<file path="src/rtl/sar_pkg.sv">
// Shared types and helpers for the successive-approximation search controller.
package sar_pkg;

  // Controller states.
  typedef enum logic {
    IDLE  = 1'b0,
    PROBE = 1'b1
  } sar_state_e;

  // Comparator verdict encodings for the {L,E,M} flag vector.
  localparam logic [2:0] ONE_HOT_L = 3'b100;
  localparam logic [2:0] ONE_HOT_E = 3'b010;
  localparam logic [2:0] ONE_HOT_M = 3'b001;

  // Midpoint of an inclusive range; the sum is one bit wider than the operands so it never wraps.
  function automatic logic [31:0] mid_of(input logic [31:0] lo, input logic [31:0] hi);
    logic [32:0] sum;
    sum = {1'b0, lo} + {1'b0, hi};
    return sum[32:1];
  endfunction

endpackage

</file>
<file path="src/rtl/sar_search_ctrl.sv">
// Successive-approximation search controller: binary-searches 0..2^WIDTH-1 by
// driving a guess into a magnitude comparator and narrowing on its L/E/M verdict.
module sar_search_ctrl
  import sar_pkg::*;
#(
  parameter int WIDTH = 4
) (
  input  logic             clk,
  input  logic             rst_n,
  input  logic             start,
  output logic [WIDTH-1:0] guess,
  input  logic             cmp_L,
  input  logic             cmp_E,
  input  logic             cmp_M,
  output logic             busy,
  output logic             done,
  output logic             found,
  output logic             error,
  output logic [WIDTH-1:0] result
);

  // Range bounds carry one extra bit so guess+1 at the top of the range cannot wrap.
  localparam logic [WIDTH:0]   HI_INIT    = {1'b0, {WIDTH{1'b1}}};
  localparam logic [WIDTH:0]   RANGE_ONE  = {{WIDTH{1'b0}}, 1'b1};
  localparam logic [WIDTH-1:0] GUESS_INIT = {1'b0, {(WIDTH-1){1'b1}}};

  sar_state_e       state_reg, state_next;
  logic [WIDTH:0]   lo_reg, lo_next;
  logic [WIDTH:0]   hi_reg, hi_next;
  logic [WIDTH-1:0] guess_reg, guess_next;
  logic [WIDTH-1:0] result_reg, result_next;
  logic             done_reg, done_next;
  logic             found_reg, found_next;
  logic             error_reg, error_next;

  logic [2:0]       cmp_flags;
  logic [WIDTH:0]   lo_cand;
  logic [WIDTH:0]   hi_cand;

  assign cmp_flags = {cmp_L, cmp_E, cmp_M};
  assign lo_cand   = {1'b0, guess_reg} + RANGE_ONE;
  assign hi_cand   = {1'b0, guess_reg} - RANGE_ONE;

  // State register with synchronous active-low reset; a reset mid-search drops everything.
  always_ff @(posedge clk) begin
    if (!rst_n) begin
      state_reg  <= IDLE;
      lo_reg     <= '0;
      hi_reg     <= HI_INIT;
      guess_reg  <= '0;
      result_reg <= '0;
      done_reg   <= 1'b0;
      found_reg  <= 1'b0;
      error_reg  <= 1'b0;
    end else begin
      state_reg  <= state_next;
      lo_reg     <= lo_next;
      hi_reg     <= hi_next;
      guess_reg  <= guess_next;
      result_reg <= result_next;
      done_reg   <= done_next;
      found_reg  <= found_next;
      error_reg  <= error_next;
    end
  end

  // Next-state logic: accept start in IDLE, then narrow the range one probe per cycle.
  always_comb begin
    state_next  = state_reg;
    lo_next     = lo_reg;
    hi_next     = hi_reg;
    guess_next  = guess_reg;
    result_next = result_reg;
    done_next   = 1'b0;
    found_next  = found_reg;
    error_next  = error_reg;

    case (state_reg)
      IDLE: begin
        // The done cycle is an IDLE cycle, but a start there is deliberately ignored.
        if (start && !done_reg) begin
          lo_next     = '0;
          hi_next     = HI_INIT;
          guess_next  = GUESS_INIT;
          found_next  = 1'b0;
          error_next  = 1'b0;
          result_next = '0;
          state_next  = PROBE;
        end
      end
      PROBE: begin
        case (cmp_flags)
          ONE_HOT_E: begin
            result_next = guess_reg;
            found_next  = 1'b1;
            done_next   = 1'b1;
            state_next  = IDLE;
          end
          ONE_HOT_L: begin
            if (lo_cand > hi_reg) begin
              done_next  = 1'b1;
              state_next = IDLE;
            end else begin
              lo_next    = lo_cand;
              guess_next = WIDTH'(mid_of(32'(lo_cand), 32'(hi_reg)));
            end
          end
          ONE_HOT_M: begin
            // guess=0 would push hi below zero: the range is already empty.
            if (guess_reg == '0 || lo_reg > hi_cand) begin
              done_next  = 1'b1;
              state_next = IDLE;
            end else begin
              hi_next    = hi_cand;
              guess_next = WIDTH'(mid_of(32'(lo_reg), 32'(hi_cand)));
            end
          end
          default: begin
            // No flag or several flags: the comparator cannot be trusted.
            error_next = 1'b1;
            found_next = 1'b0;
            done_next  = 1'b1;
            state_next = IDLE;
          end
        endcase
      end
      default: state_next = IDLE;
    endcase
  end

  assign guess  = guess_reg;
  assign busy   = (state_reg == PROBE);
  assign done   = done_reg;
  assign found  = found_reg;
  assign error  = error_reg;
  assign result = result_reg;

endmodule

</file>
<file path="config.mk">
export PLATFORM = asap7
export DESIGN_NAME = sar_search_ctrl
export DESIGN_NICKNAME = d
export VERILOG_FILES = /design/src/rtl/sar_pkg.sv /design/src/rtl/sar_search_ctrl.sv
export SDC_FILE = /design/constraint.sdc
export NUM_CORES = 1
export LEC_CHECK = 0
export BUFFER_PORTS_ARGS = -buffer_cell BUFx2_ASAP7_75t_R
export CORE_UTILIZATION = 45
export CORNER = TC
export CTS_CLUSTER_DIAMETER = 30
export CTS_CLUSTER_SIZE = 8
export DETAILED_ROUTE_END_ITERATION = 12
export PLACE_DENSITY = 0.73
export SKIP_CTS_REPAIR_TIMING = 1
export SYNTH_ARGS = -nofsm -noshare
export SYNTH_HDL_FRONTEND = slang
export SYNTH_SLANG_ARGS = --single-unit
</file>
<file path="constraint.sdc">
# times in ps, capacitances in fF
create_clock -name clk -period 360 [get_ports clk]
set_clock_uncertainty 20 [all_clocks]
set_input_delay 72 -clock clk [delete_from_list [all_inputs] [get_ports clk]]
set_output_delay 72 -clock clk [all_outputs]
set_load 1 [all_outputs]
</file>
Word level (Yosys, flattened, before mapping)
Cells that the tools add are included.
{"block": "totals", "reg_bits": 22, "wordCells": 71, "out_inout_bits": 12}
{"block": "classes", "bitwise_logic": 1, "eq_ne": 14, "reduce_logical": 13, "n_addsub": 4, "order_cmp": 2, "muxes": 29}
{"cell": "two-way mux 5 bit", "n": 6}
{"cell": "case mux 4 bit (2 select lines)", "n": 3}
{"cell": "two-way mux 4 bit", "n": 5}
{"cell": "case mux 5 bit (2 select lines)", "n": 2}
{"cell": "case mux 1 bit (2 select lines)", "n": 6}
{"cell": "adder 5 bit", "n": 2}
{"cell": "> comparator 5 bit", "n": 2}
{"cell": "inequality test 2 bit (second input constant)", "n": 5}
{"cell": "AND reduction 2 bit", "n": 4}
{"cell": "two-way mux 1 bit", "n": 7}
{"cell": "inequality test 2 x 1 -> 1 bit (second input constant)", "n": 3}
{"cell": "inequality test 3 bit (second input constant)", "n": 2}
{"cell": "AND reduction 3 bit", "n": 2}
{"cell": "adder 4 x 1 -> 5 bit (second input constant)", "n": 1}
{"cell": "subtractor 4 x 1 -> 5 bit (second input constant)", "n": 1}
{"cell": "logical NOT 4 bit", "n": 1}
{"cell": "AND reduction 4 bit", "n": 1}
{"cell": "== test 3 x 1 -> 1 bit (second input constant)", "n": 1}
{"cell": "== test 3 x 2 -> 1 bit (second input constant)", "n": 1}
{"cell": "== test 3 bit (second input constant)", "n": 1}
{"cell": "inequality test 3 x 1 -> 1 bit (second input constant)", "n": 1}
{"cell": "OR reduction 3 bit", "n": 1}
{"cell": "OR reduction 2 bit", "n": 1}
{"cell": "logical AND 1 bit", "n": 1}
{"cell": "3 further kinds", "n": 3}

Logic depth before layout (Yosys ltp)
Gate-level depths: netlist of run 1.
{"block": "depth", "ltp_word": 6, "ltp_mapped": 13, "ltp_nobuf": 13}

Worst setup path before layout of run 1
No wires, ideal clock.
{"block": "synth_path", "path_kind": "register to register", "from": "reg guess_reg[0] (netlist: guess[0])", "to": "reg guess_reg[3] (netlist: guess[3])", "setup_ps": 19.9, "arrival_ps": 367.0, "stages_incl_launch_ff": 14, "path_slack_ps": -46.9, "synth_period_minus_slack_ps": 406.9, "path_cell_list": "DFFHQNx1 -> BUFx6f -> XNOR2x2 -> FAx1 -> INVx1 -> FAx1 -> INVx1 -> FAx1 -> XNOR2x2 -> XNOR2x2 -> NOR2x1 -> AO21x1 -> AND3x1 -> AO21x1"}
{"block": "synth_via", "elab_chain_len": 5, "word_cells_on_any_way": 15, "cone_classes": "add/sub (4); order compare (2); eq/ne (2); mux (4); reduce/logical (3)"}
{"element": "from (decl)", "line_no": "sar_search_ctrl.sv:30", "rtl": "logic [WIDTH-1:0] guess_reg, guess_next;"}
{"element": "from (signal assigned)", "line_no": "sar_search_ctrl.sv:59", "rtl": "guess_reg <= guess_next;"}
{"element": "subtractor 4 x 1 -> 5 bit / adder 4 x 1 -> 5 bit (equally long branches)", "line_no": "sar_search_ctrl.sv:42, sar_search_ctrl.sv:41"}
{"element": "adder 5 bit / > comparator 5 bit (equally long branches)", "line_no": "sar_pkg.sv:18, sar_search_ctrl.sv:110"}
{"element": "two-way mux 4 bit (tied with other cells)", "line_no": "sar_search_ctrl.sv:110", "rtl": "if (guess_reg == '0 || lo_reg > hi_cand) begin"}
{"element": "case mux 4 bit (2 select lines) / inequality test 3 bit (equally long branches)"}
{"element": "case mux 4 bit (2 select lines) / AND reduction 4 bit (equally long branches)"}
Parallel ways exist; a longest one is shown, timed or not. The select of a mux whose other input is x is not followed.
A chain may end at the register's enable or synchronous reset.

Worst setup path after layout of run 1
Same ends and word-level chain as after synthesis.

==> results of run 1 <==
==> worst reg2reg max path, stage delays in order, from the launching register on <==
cell	delay [ps]
DFFHQNx1	66
XNOR2x2	50
FAx1	29
INVx1	19
FAx1	24
INVx1	18
FAx1	26
XNOR2x2	42
XNOR2x2	29
AO21x1	19
AND3x1	25
AO21x1	18
==> per-layer routing <==
metal | wire length, µm | track usage, % | vias up
M7 | 0 | 0 | -
M6 | 0 | 0 | 0
M5 | 13 | 1.98 | 0
M4 | 41 | 1.46 | 16
M3 | 194 | 13.3 | 102
M2 | 136 | 14.5 | 800
M1 | - | - | 588
==> layout by cell type, fill, tap and decap left out <==
cell type,synthesis,routed
AO22x1,2,2
OA211x2,4,4
DFFHQNx1,22,22
FAx1,6,6
OR5x1,1,1
OR2x2,6,6
AOI22x1,1,1
XNOR2x2,8,8
OR4x1,2,2
BUFx3,2,17
NOR2x1,8,8
OA21x2,6,6
OAI21x1,1,1
AO221x1,1,1
BUFx4f,0,1
AND3x1,6,6
OA22x2,2,2
AND2x2,4,4
INVx1,27,26
BUFx6f,3,1
OR3x1,13,13
AO21x1,12,12
NAND2x1,7,7
OA222x2,1,1
BUFx2,3,20
AOI21x1,1,1
OAI22x1,8,8
MAJx2,1,1
INVx2,3,4
AND4x1,1,1
==> cell families (layout without fill, tap and decap cells) <==
logic type      after synthesis  count (layout)  share of synthesized area, %
compound gates               39              39                          22.7
xor+xnor                      8               8                          6.40
fa+ha+maj                     7               7                          6.76
buf+inv                      38              69                          10.9
flops                        22              22                          32.0
simple gates                 48              48                          21.3
==> cell type report <==
class                           count  area share [%]
Clock buffer                        3           0.917
Inverter                           30            5.75
Multi-Input combinational cell    102            48.0
Sequential cell                    22            26.9
Tap cell                           48            5.87
Timing Repair Buffer               36            12.5
==> final timing paths <==
path	start	slack, ps	to	cells past startpoint
worst max register to register	guess[0]	-34	guess[3]	11
worst min register to register	result[1]	31	result[1]	1
worst max-delay path	guess[0]	-34	guess[3]	11
worst min-delay path	rst_n	28	result[0]	2
==> through the flow <==
step                      setup TNS, ps  std cells  power [mW]  util (%)
after floorplan                   -63.8        162       0.129         -
after global placement            -30.9        238       0.142      54.7
after detailed placement          -46.7        238       0.143      54.7
after CTS                         -57.6        241       0.171      55.2
after global routing              -94.5        241       0.175      55.4
final                             -56.9        241       0.171      55.4
==> report_power, final <==
| group | leakage (nW) | internal, mW | total, mW | switching [mW] |
|---|---|---|---|---|
| clock | 0.205 | 0.00875 | 0.0301 | 0.0213 |
| combinational | 16.0 | 0.0322 | 0.0632 | 0.0310 |
| sequential | 4.83 | 0.0752 | 0.0780 | 0.00285 |
| total | 21.1 | 0.116 | 0.171 | 0.0552 |
==> run metrics, run 1 <==
outcome finished with violations; failing checks setup timing; CP Data Required Time 377 ps; crit path DAT 412 ps; Pre-Repair DR Iteration Count 2; # clock sinks 22; fin worst setup slack -34.1 ps; I/O Buffers 17; CTS buffer count 3; Gate Count Post-Synth 162; number of global-route vias before repair roughly 1,400; CP cell instances XNOR2x2 > FAx1 > INVx1 > FAx1 > INVx1 > FAx1 > XNOR2x2 > XNOR2x2 > AO21x1 > AND3x1 > AO21x1; Startpoint Class register; register area share after synthesis 32.0%; clock period minus worst slack between 300 and 400 ps; CP max stage delay 66 ps; H-tree depth 1; Hold Path Class input port to register; Hold Vio Cnt, Final 0; share of cells above drive strength 1 38.9%; Hold Slack roughly 28 ps; Vias 1,506; Synth area leaders DFFHQNx1, XNOR2x2, FAx1; drt total wl 385 µm; Slew headroom between 70% and 80%; antenna cells 0; most common cell in the netlist INVx1; drt initial violations 43; die width 8.68 µm; CP delay by family, top XOR/XNOR gates; core area 43.0 µm²; Die ar. 75.3 µm²; CP max-delay cell DFFHQNx1; Leakage Power 21.1 nW; WS Path Type register to register; number of remaining DRC errors 0; actual slew at the worst max-slew pin 83.3 ps; worst skew pair latency 48 ps; Ports 18; final worst-path cycle share 109%; Final ANT Viol Nets 0; Post-synth top cells INVx1, DFFHQNx1, OR3x1, AO21x1; post-synthesis register bit count 22; Worst-path clk slew 37 ps; dpl ws -35.8 ps; cell taking the most area after synthesis DFFHQNx1; Final HPWL DP 318 µm; Storage cell area 6.42 µm²; count of cell types in the netlist 29; syn_area_per_cell between 0.1 and 0.15 µm²; Fillers between 200 and 250; Bufs and invs on worst path 2; Fmax 2.54 GHz; WL per Instance 1.60 µm; Overflow after GRT 0; Max Slew Vio Count 0; ys flop type DFFHQNx1; worst vdd ir between 1.5 and 2 mV; vias per cell 6.25; FFs w/ async S/R, synth 0%; largest net degree at the start of global routing 12; pwr/cell area slightly above 7000 mW/mm²; Synth Net Count 174; Worst Path Max Fanout 4; Yosys top cell area share 32.0%; mapped cell area 20.1 µm²; final setup vio count 4; RSZ-0062 raised after global routing true; Clock Root Buffer BUFx2; placed cell area 23.5 µm²; Initial Util a little under half; CTS tree built; final net count 207; finished layout cell area 23.9 µm²; Rows 24; Tot GR Track Use under 10%; Die H between 8 and 9 µm; max_cap viols 0; Ys Warns 1; CTS Buffer Depth 2; Layout area overhead 18.9%; Setup crit end kind register; first-pass GRT wire length 629 µm; area occupied by multi-input gates around 11 µm²; Placer Congestion 0.496
No activity file was read; power rests on OpenSTA's default activity.
==> run 2, diff against run 1 <==
--- a/config.mk
+++ b/config.mk
@@ -5,13 +5,14 @@
 export SDC_FILE = /design/constraint.sdc
 export NUM_CORES = 1
 export LEC_CHECK = 0
+export ABC_AREA = 1
 export BUFFER_PORTS_ARGS = -buffer_cell BUFx2_ASAP7_75t_R
 export CORE_UTILIZATION = 45
 export CORNER = TC
 export CTS_CLUSTER_DIAMETER = 30
 export CTS_CLUSTER_SIZE = 8
 export DETAILED_ROUTE_END_ITERATION = 12
-export PLACE_DENSITY = 0.73
+export PLACE_DENSITY = 0.72
 export SKIP_CTS_REPAIR_TIMING = 1
 export SYNTH_ARGS = -nofsm -noshare
 export SYNTH_HDL_FRONTEND = slang
==> constraint.sdc (replaced) <==
# times in ps, capacitances in fF
create_clock -name clk -period 330 [get_ports clk]
set_clock_uncertainty 20 [all_clocks]
set_input_delay 66 -clock clk [delete_from_list [all_inputs] [get_ports clk]]
set_output_delay 66 -clock clk [all_outputs]
set_load 1 [all_outputs]
==> run metrics, run 2 <==
CTS Buffer Depth 2 (unchanged); final setup vio count 9 (was 4); pwr/cell area 7870 mW/mm² (was 7180 mW/mm²); Final ANT Viol Nets 0 (unchanged); syn_area_per_cell 0.115 µm² (was 0.124 µm²); clock period minus worst slack 375 ps (was 394 ps); Die ar. 89.2 µm² (was 75.3 µm²); CTS buffer count 3 (unchanged); Fmax 2.67 GHz (was 2.54 GHz); ys flop type DFFHQNx1 (unchanged); Initial Util 46.3% (was 46.6%); Slew headroom 78.7% (was 74.0%); RSZ-0062 raised after global routing true (unchanged); number of global-route vias before repair 1,835 (was 1,407); first-pass GRT wire length 824 µm (was 629 µm); actual slew at the worst max-slew pin 68.1 ps (was 83.3 ps); most frequent cells in the layout INVx1, BUFx3, NAND2x1, OAI21x1, NOR2x1 (was INVx1, DFFHQNx1, BUFx2); Ports 18 (unchanged); most common cell after layout, fill and taps aside INVx1 (unchanged); CP delay by family, top simple AND/OR/NAND/NOR gates (was XOR/XNOR gates); Overflow after GRT 0 (unchanged); mapped cell area 24.9 µm² (was 20.1 µm²); I/O Buffers 17 (unchanged); Leakage Power 26.4 nW (was 21.1 nW); Max Slew Vio Count 0 (unchanged); CP cell instances BUFx6f > INVx6 > NAND2x2 > NAND2x2 > FAx1 > INVx1 > FAx1 > INVx1 > FAx1 > XOR2x2 > OR3x1 > NAND3x1 > AOI21x1 > NAND2x1 > AOI21x1 (was XNOR2x2 > FAx1 > INVx1 > FAx1 > INVx1 > FAx1 > XNOR2x2 > XNOR2x2 > AO21x1 > AND3x1 > AO21x1); die width 9.45 µm (was 8.68 µm); Startpoint Class register (unchanged); register area share after synthesis 25.7% (was 32.0%); CP max stage delay 62 ps (was 66 ps); number of remaining DRC errors 0 (unchanged); outcome finished with violations (unchanged); core area 53.9 µm² (was 43.0 µm²); Synth Net Count 229 (was 174); Layout area overhead 23.1% (was 18.9%); CTS tree built (unchanged); FFs w/ async S/R, synth 0% (unchanged); Synth area leaders DFFHQNx1, OAI21x1, AOI21x1 (was DFFHQNx1, XNOR2x2, FAx1); Die H 9.45 µm (was 8.68 µm); reg2reg setup slack -45 ps (was -34 ps); count of cell types in the netlist 28 (was 29); total power 0.242 mW (was 0.171 mW); Placer Congestion 0.537 (was 0.496); drt initial violations 53 (was 43); Post-synth top cells INVx1, NAND2x1, NOR2x1, DFFHQNx1, OAI21x1 (was INVx1, DFFHQNx1, OR3x1, AO21x1); worst skew pair latency 51 ps (was 48 ps); Final HPWL DP 426 µm (was 318 µm); Setup crit end kind register (unchanged); max_cap viols 0 (unchanged); H-tree depth 1 (unchanged); Clock Root Buffer BUFx2 (unchanged); Rows 27 (was 24); fin worst setup slack -45.1 ps (was -34.1 ps); Worst Path Max Fanout 7 (was 4); Hold Path Class input port to register (unchanged); CP max-delay cell DFFHQNx1 (unchanged); antenna cells 0 (unchanged); Tot GR Track Use 7.44% (was 6.46%); vias per cell 6.06 (was 6.25); post-synthesis register bit count 22 (unchanged); most frequent CP cell FAx1; Ys Warns 1 (unchanged); drt total wl 512 µm (was 385 µm); largest net degree at the start of global routing 16 (was 12); WL per Instance 1.60 µm (about the same); Hold Vio Cnt, Final 0 (unchanged); Worst-path clk slew 46 ps (was 37 ps); final net count 279 (was 207); most common cell in the netlist INVx1 (unchanged); # clock sinks 22 (unchanged); Gate Count Post-Synth 217 (was 162); Hold Slack 30.8 ps (was 28.2 ps); Vias 1,940 (was 1,506); final worst-path cycle share 114% (was 109%); Pre-Repair DR Iteration Count 3 (was 2); worst vdd ir 1.99 mV (was 1.51 mV); cell taking the most area after synthesis DFFHQNx1 (unchanged); WS Path Type register to register (unchanged); crit path DAT 408 ps (was 412 ps); failing checks setup timing (unchanged); Bufs and invs on worst path 4 (was 2); share of cells above drive strength 1 32.7% (was 38.9%); Yosys top cell area share 25.7% (was 32.0%); CP Data Required Time 363 ps (was 377 ps)
## run 2: cell types whose count changed after synthesis, sizes merged, moves of 7 or more
cell | previous run | this run
AOI21 | 1 | 21
INV | 30 | 43
NAND2 | 7 | 26
NOR2 | 8 | 25
OAI21 | 1 | 22
OAI22 | 8 | 1
OR3 | 13 | 5
XNOR2 | 8 | 0
## run 2: cells by family (layout without fill, tap and decap cells)
kind of cell,after synthesis,after routing,share of synthesized area [%]
flops,22,22,25.7
compound gates,58,58,26.2
simple gates,74,74,27.7
fa+ha+maj,6,6,4.91
xor+xnor,6,6,3.86
buf+inv,51,100,11.6
## run 2: cell type report
type,instances,area (µm²)
sequential,22,6.43
clock inverter,1,0.0729
timing repair buffer,53,4.53
multi-input combinational,144,15.8
clock buffer,3,0.219
inverter,43,2.08
tap,54,1.57
fill,282,23.2
## run 2: final timing paths
check                            endpoint  cells after the start       from
worst max-delay path             guess[3]                     15   guess[0]
worst min-delay path             guess[1]                      3      rst_n
worst min register to register  result[2]                      2  result[2]
worst max register to register   guess[3]                     15   guess[0]
## run 2: power by group
part	total [mW]	switching [mW]	internal, mW	leakage [nW]
Combinational	0.115	0.0638	0.0512	21.2
Clock	0.0395	0.0287	0.0108	0.281
Sequential	0.0873	0.00370	0.0836	4.92
## run 2: routing by layer
| metal | wire length [µm] | track usage [%] |
|---|---|---|
| M2 | 193 | 17.3 |
| M3 | 254 | 15.3 |
| M4 | 43 | 1.06 |
| M5 | 20 | 2.22 |
| M6 | 0 | 0 |
| M7 | 0 | 0 |
## run 2: per-stage QoR
step                      setup TNS (ps)  cell area [µm²]  worst slack [ps]  cells  util [%]
final                               -137             30.7             -45.1    320      57.0
after global routing                -248             30.7             -59.2    320      57.0
after CTS                           -183             30.6             -53.5    320      56.7
after detailed placement            -155             30.3             -53.2    316      56.1
after global placement              -129             30.3             -46.5    316      56.1
after floorplan                    -65.5             25.2             -46.7    217         -
## run 2: worst min-delay path: stages
cell and delay [ps]:
BUFx2 33, OAI21x1 13, NOR2x1 9
==> run 3, diff against run 2 <==
--- a/config.mk
+++ b/config.mk
@@ -5,14 +5,13 @@
 export SDC_FILE = /design/constraint.sdc
 export NUM_CORES = 1
 export LEC_CHECK = 0
-export ABC_AREA = 1
 export BUFFER_PORTS_ARGS = -buffer_cell BUFx2_ASAP7_75t_R
 export CORE_UTILIZATION = 45
 export CORNER = TC
 export CTS_CLUSTER_DIAMETER = 30
 export CTS_CLUSTER_SIZE = 8
 export DETAILED_ROUTE_END_ITERATION = 12
-export PLACE_DENSITY = 0.72
+export PLACE_DENSITY = 0.73
 export SKIP_CTS_REPAIR_TIMING = 1
 export SYNTH_ARGS = -nofsm -noshare
 export SYNTH_HDL_FRONTEND = slang
==> run metrics, run 3 (synthesized netlist as in run 1, its figures left out) <==
final net count 215 (was 279); WS Path Type register to register (unchanged); P_int 0.129 mW (was 0.146 mW); # clock sinks 22 (unchanged); Layout area overhead 23.0% (was 23.1%); WP depth 12 (was 15); r2r worst-path depth 12 (was 15); M2 Routed Length 145 µm (was 193 µm); CP max stage delay 66 ps (was 62 ps); Slew headroom 77.1% (was 78.7%); origin of the critical flop-to-flop path guess[0] (unchanged); die width 8.68 µm (was 9.45 µm); hold path cells 2 (was 3); Max Slew Vio Count 0 (unchanged); I/O Buffers 17 (unchanged); CP Launch Point guess[0] (unchanged); CTS Buffer Depth 2 (unchanged); H-tree depth 1 (unchanged); most frequent cells in the layout INVx1, BUFx3, DFFHQNx1 (was INVx1, BUFx3, NAND2x1, OAI21x1, NOR2x1); Hold Path Class input port to register (unchanged); failing checks setup timing (unchanged); Worst Path Max Fanout 4 (was 7); Bufs and invs on worst path 2 (was 4); M4 wire len 41 µm (was 43 µm); Seq pwr share 44.0% (was 36.1%); Leakage Power 22.8 nW (was 26.4 nW); worst hold start rst_n (unchanged); clock period minus worst slack 387 ps (was 375 ps); crit path DAT 408 ps (about the same); Clk network pwr share 19.0% (was 16.3%); CTS buffer count 3 (unchanged); Initial Util 46.6% (was 46.3%); CP cell instances XNOR2x2 > FAx1 > INVx1 > FAx1 > INVx1 > FAx1 > XNOR2x2 > XNOR2x2 > NOR2x1 > AO21x1 > AND3x1 > AO21x1 (was BUFx6f > INVx6 > NAND2x2 > NAND2x2 > FAx1 > INVx1 > FAx1 > INVx1 > FAx1 > XOR2x2 > OR3x1 > NAND3x1 > AOI21x1 > NAND2x1 > AOI21x1); Tot GR Track Use 6.97% (was 7.44%); combinational power share 37.0% (was 47.5%); Final ANT Viol Nets 0 (unchanged); Overflow after GRT 0 (unchanged); Rows 24 (was 27); Final HPWL DP 344 µm (was 426 µm); fin worst setup slack -57.4 ps (was -45.1 ps); CP delay by family, top XOR/XNOR gates (was simple AND/OR/NAND/NOR gates); CTS tree built (unchanged); worst vdd ir 1.77 mV (was 1.99 mV); Clock Root Buffer BUFx2 (unchanged); drt total wl 407 µm (was 512 µm); largest net degree at the start of global routing 14 (was 16); Pre-Repair DR Iteration Count 2 (was 3); share of cells above drive strength 1 42.1% (was 32.7%); first-pass GRT wire length 667 µm (was 824 µm); Fmax 2.58 GHz (was 2.67 GHz); worst skew pair latency 50 ps (was 51 ps); Hold Vio Cnt, Final 0 (unchanged); WL per Instance 1.63 µm (was 1.60 µm); Ports 18 (unchanged); Vias 1,524 (was 1,940); CP max-delay cell DFFHQNx1 (unchanged); drt initial violations 25 (was 53); Setup crit end kind register (unchanged); M3 wire len 206 µm (was 254 µm); core area 43.0 µm² (was 53.9 µm²); outcome finished with violations (unchanged); actual slew at the worst max-slew pin 73.4 ps (was 68.1 ps); number of global-route vias before repair 1,476 (was 1,835); CP Data Required Time 351 ps (was 363 ps); Switching Fraction 32.8% (was 39.8%); setup TNS -188 ps (was -137 ps); Placer Congestion 0.505 (was 0.537); final setup vio count 5 (was 9); Die ar. 75.3 µm² (was 89.2 µm²); antenna cells 0 (unchanged); max_cap viols 0 (unchanged); final worst-path cycle share 117% (was 114%); Startpoint Class register (unchanged); Die H 8.68 µm (was 9.45 µm); Psw 0.0631 mW (was 0.0961 mW); dpl ws -62.4 ps (was -53.2 ps); number of remaining DRC errors 0 (unchanged); Worst-path clk slew 43 ps (was 46 ps); RSZ-0062 raised after global routing true (unchanged); pwr/cell area 7800 mW/mm² (was 7870 mW/mm²); vias per cell 6.10 (was 6.06); most common cell after layout, fill and taps aside INVx1 (unchanged)
[run 3: worst paths after layout]
path                to  slack (ps)
max           guess[3]         -57
min          result[0]          18
max reg2reg   guess[3]         -57
min reg2reg  result[2]          31
[run 3: per-layer routing]
layer  GRT usage [%]  part of all wire (%)  up-vias
M7                 0                     0        -
M6                 0                     0        0
M5              2.32                   3.4        0
M4              2.76                    10       22
M3              14.9                    51       89
M2              13.8                    36      808
M1                 -                     -      605
[run 3: power groups by stage]
stage | registers (mW) | logic, mW | clock network [mW]
4_1_cts | 0.0846 | 0.0707 | 0.0369
5_1_grt | 0.0849 | 0.0741 | 0.0393
3_3_place_gp | 0.0882 | 0.0693 | 0
6_report | 0.0847 | 0.0713 | 0.0365
2_1_floorplan | 0.0872 | 0.0531 | 0
3_5_place_dp | 0.0882 | 0.0704 | 0
[run 3: per-stage QoR]
stage	instances	area [µm²]	utilization [%]	power [mW]	hold WS, ps
finish	250	24.7	57.3	0.193	18.0
global route	250	24.7	57.3	0.198	14.4
CTS	250	24.6	57.1	0.192	18.2
detailed placement	246	24.3	56.4	0.159	32.1
global placement	246	24.3	56.4	0.157	31.9
floorplan	162	20.1	-	0.140	30.5
[run 3: area by class of cell]
| class | instances | area [µm²] |
|---|---|---|
| timing repair buffer | 44 | 3.72 |
| sequential | 22 | 6.42 |
| clock buffer | 3 | 0.219 |
| tap | 48 | 1.40 |
| clock inverter | 1 | 0.0729 |
| fill | 242 | 18.4 |
| inverter | 30 | 1.37 |
| multi-input combinational | 102 | 11.5 |
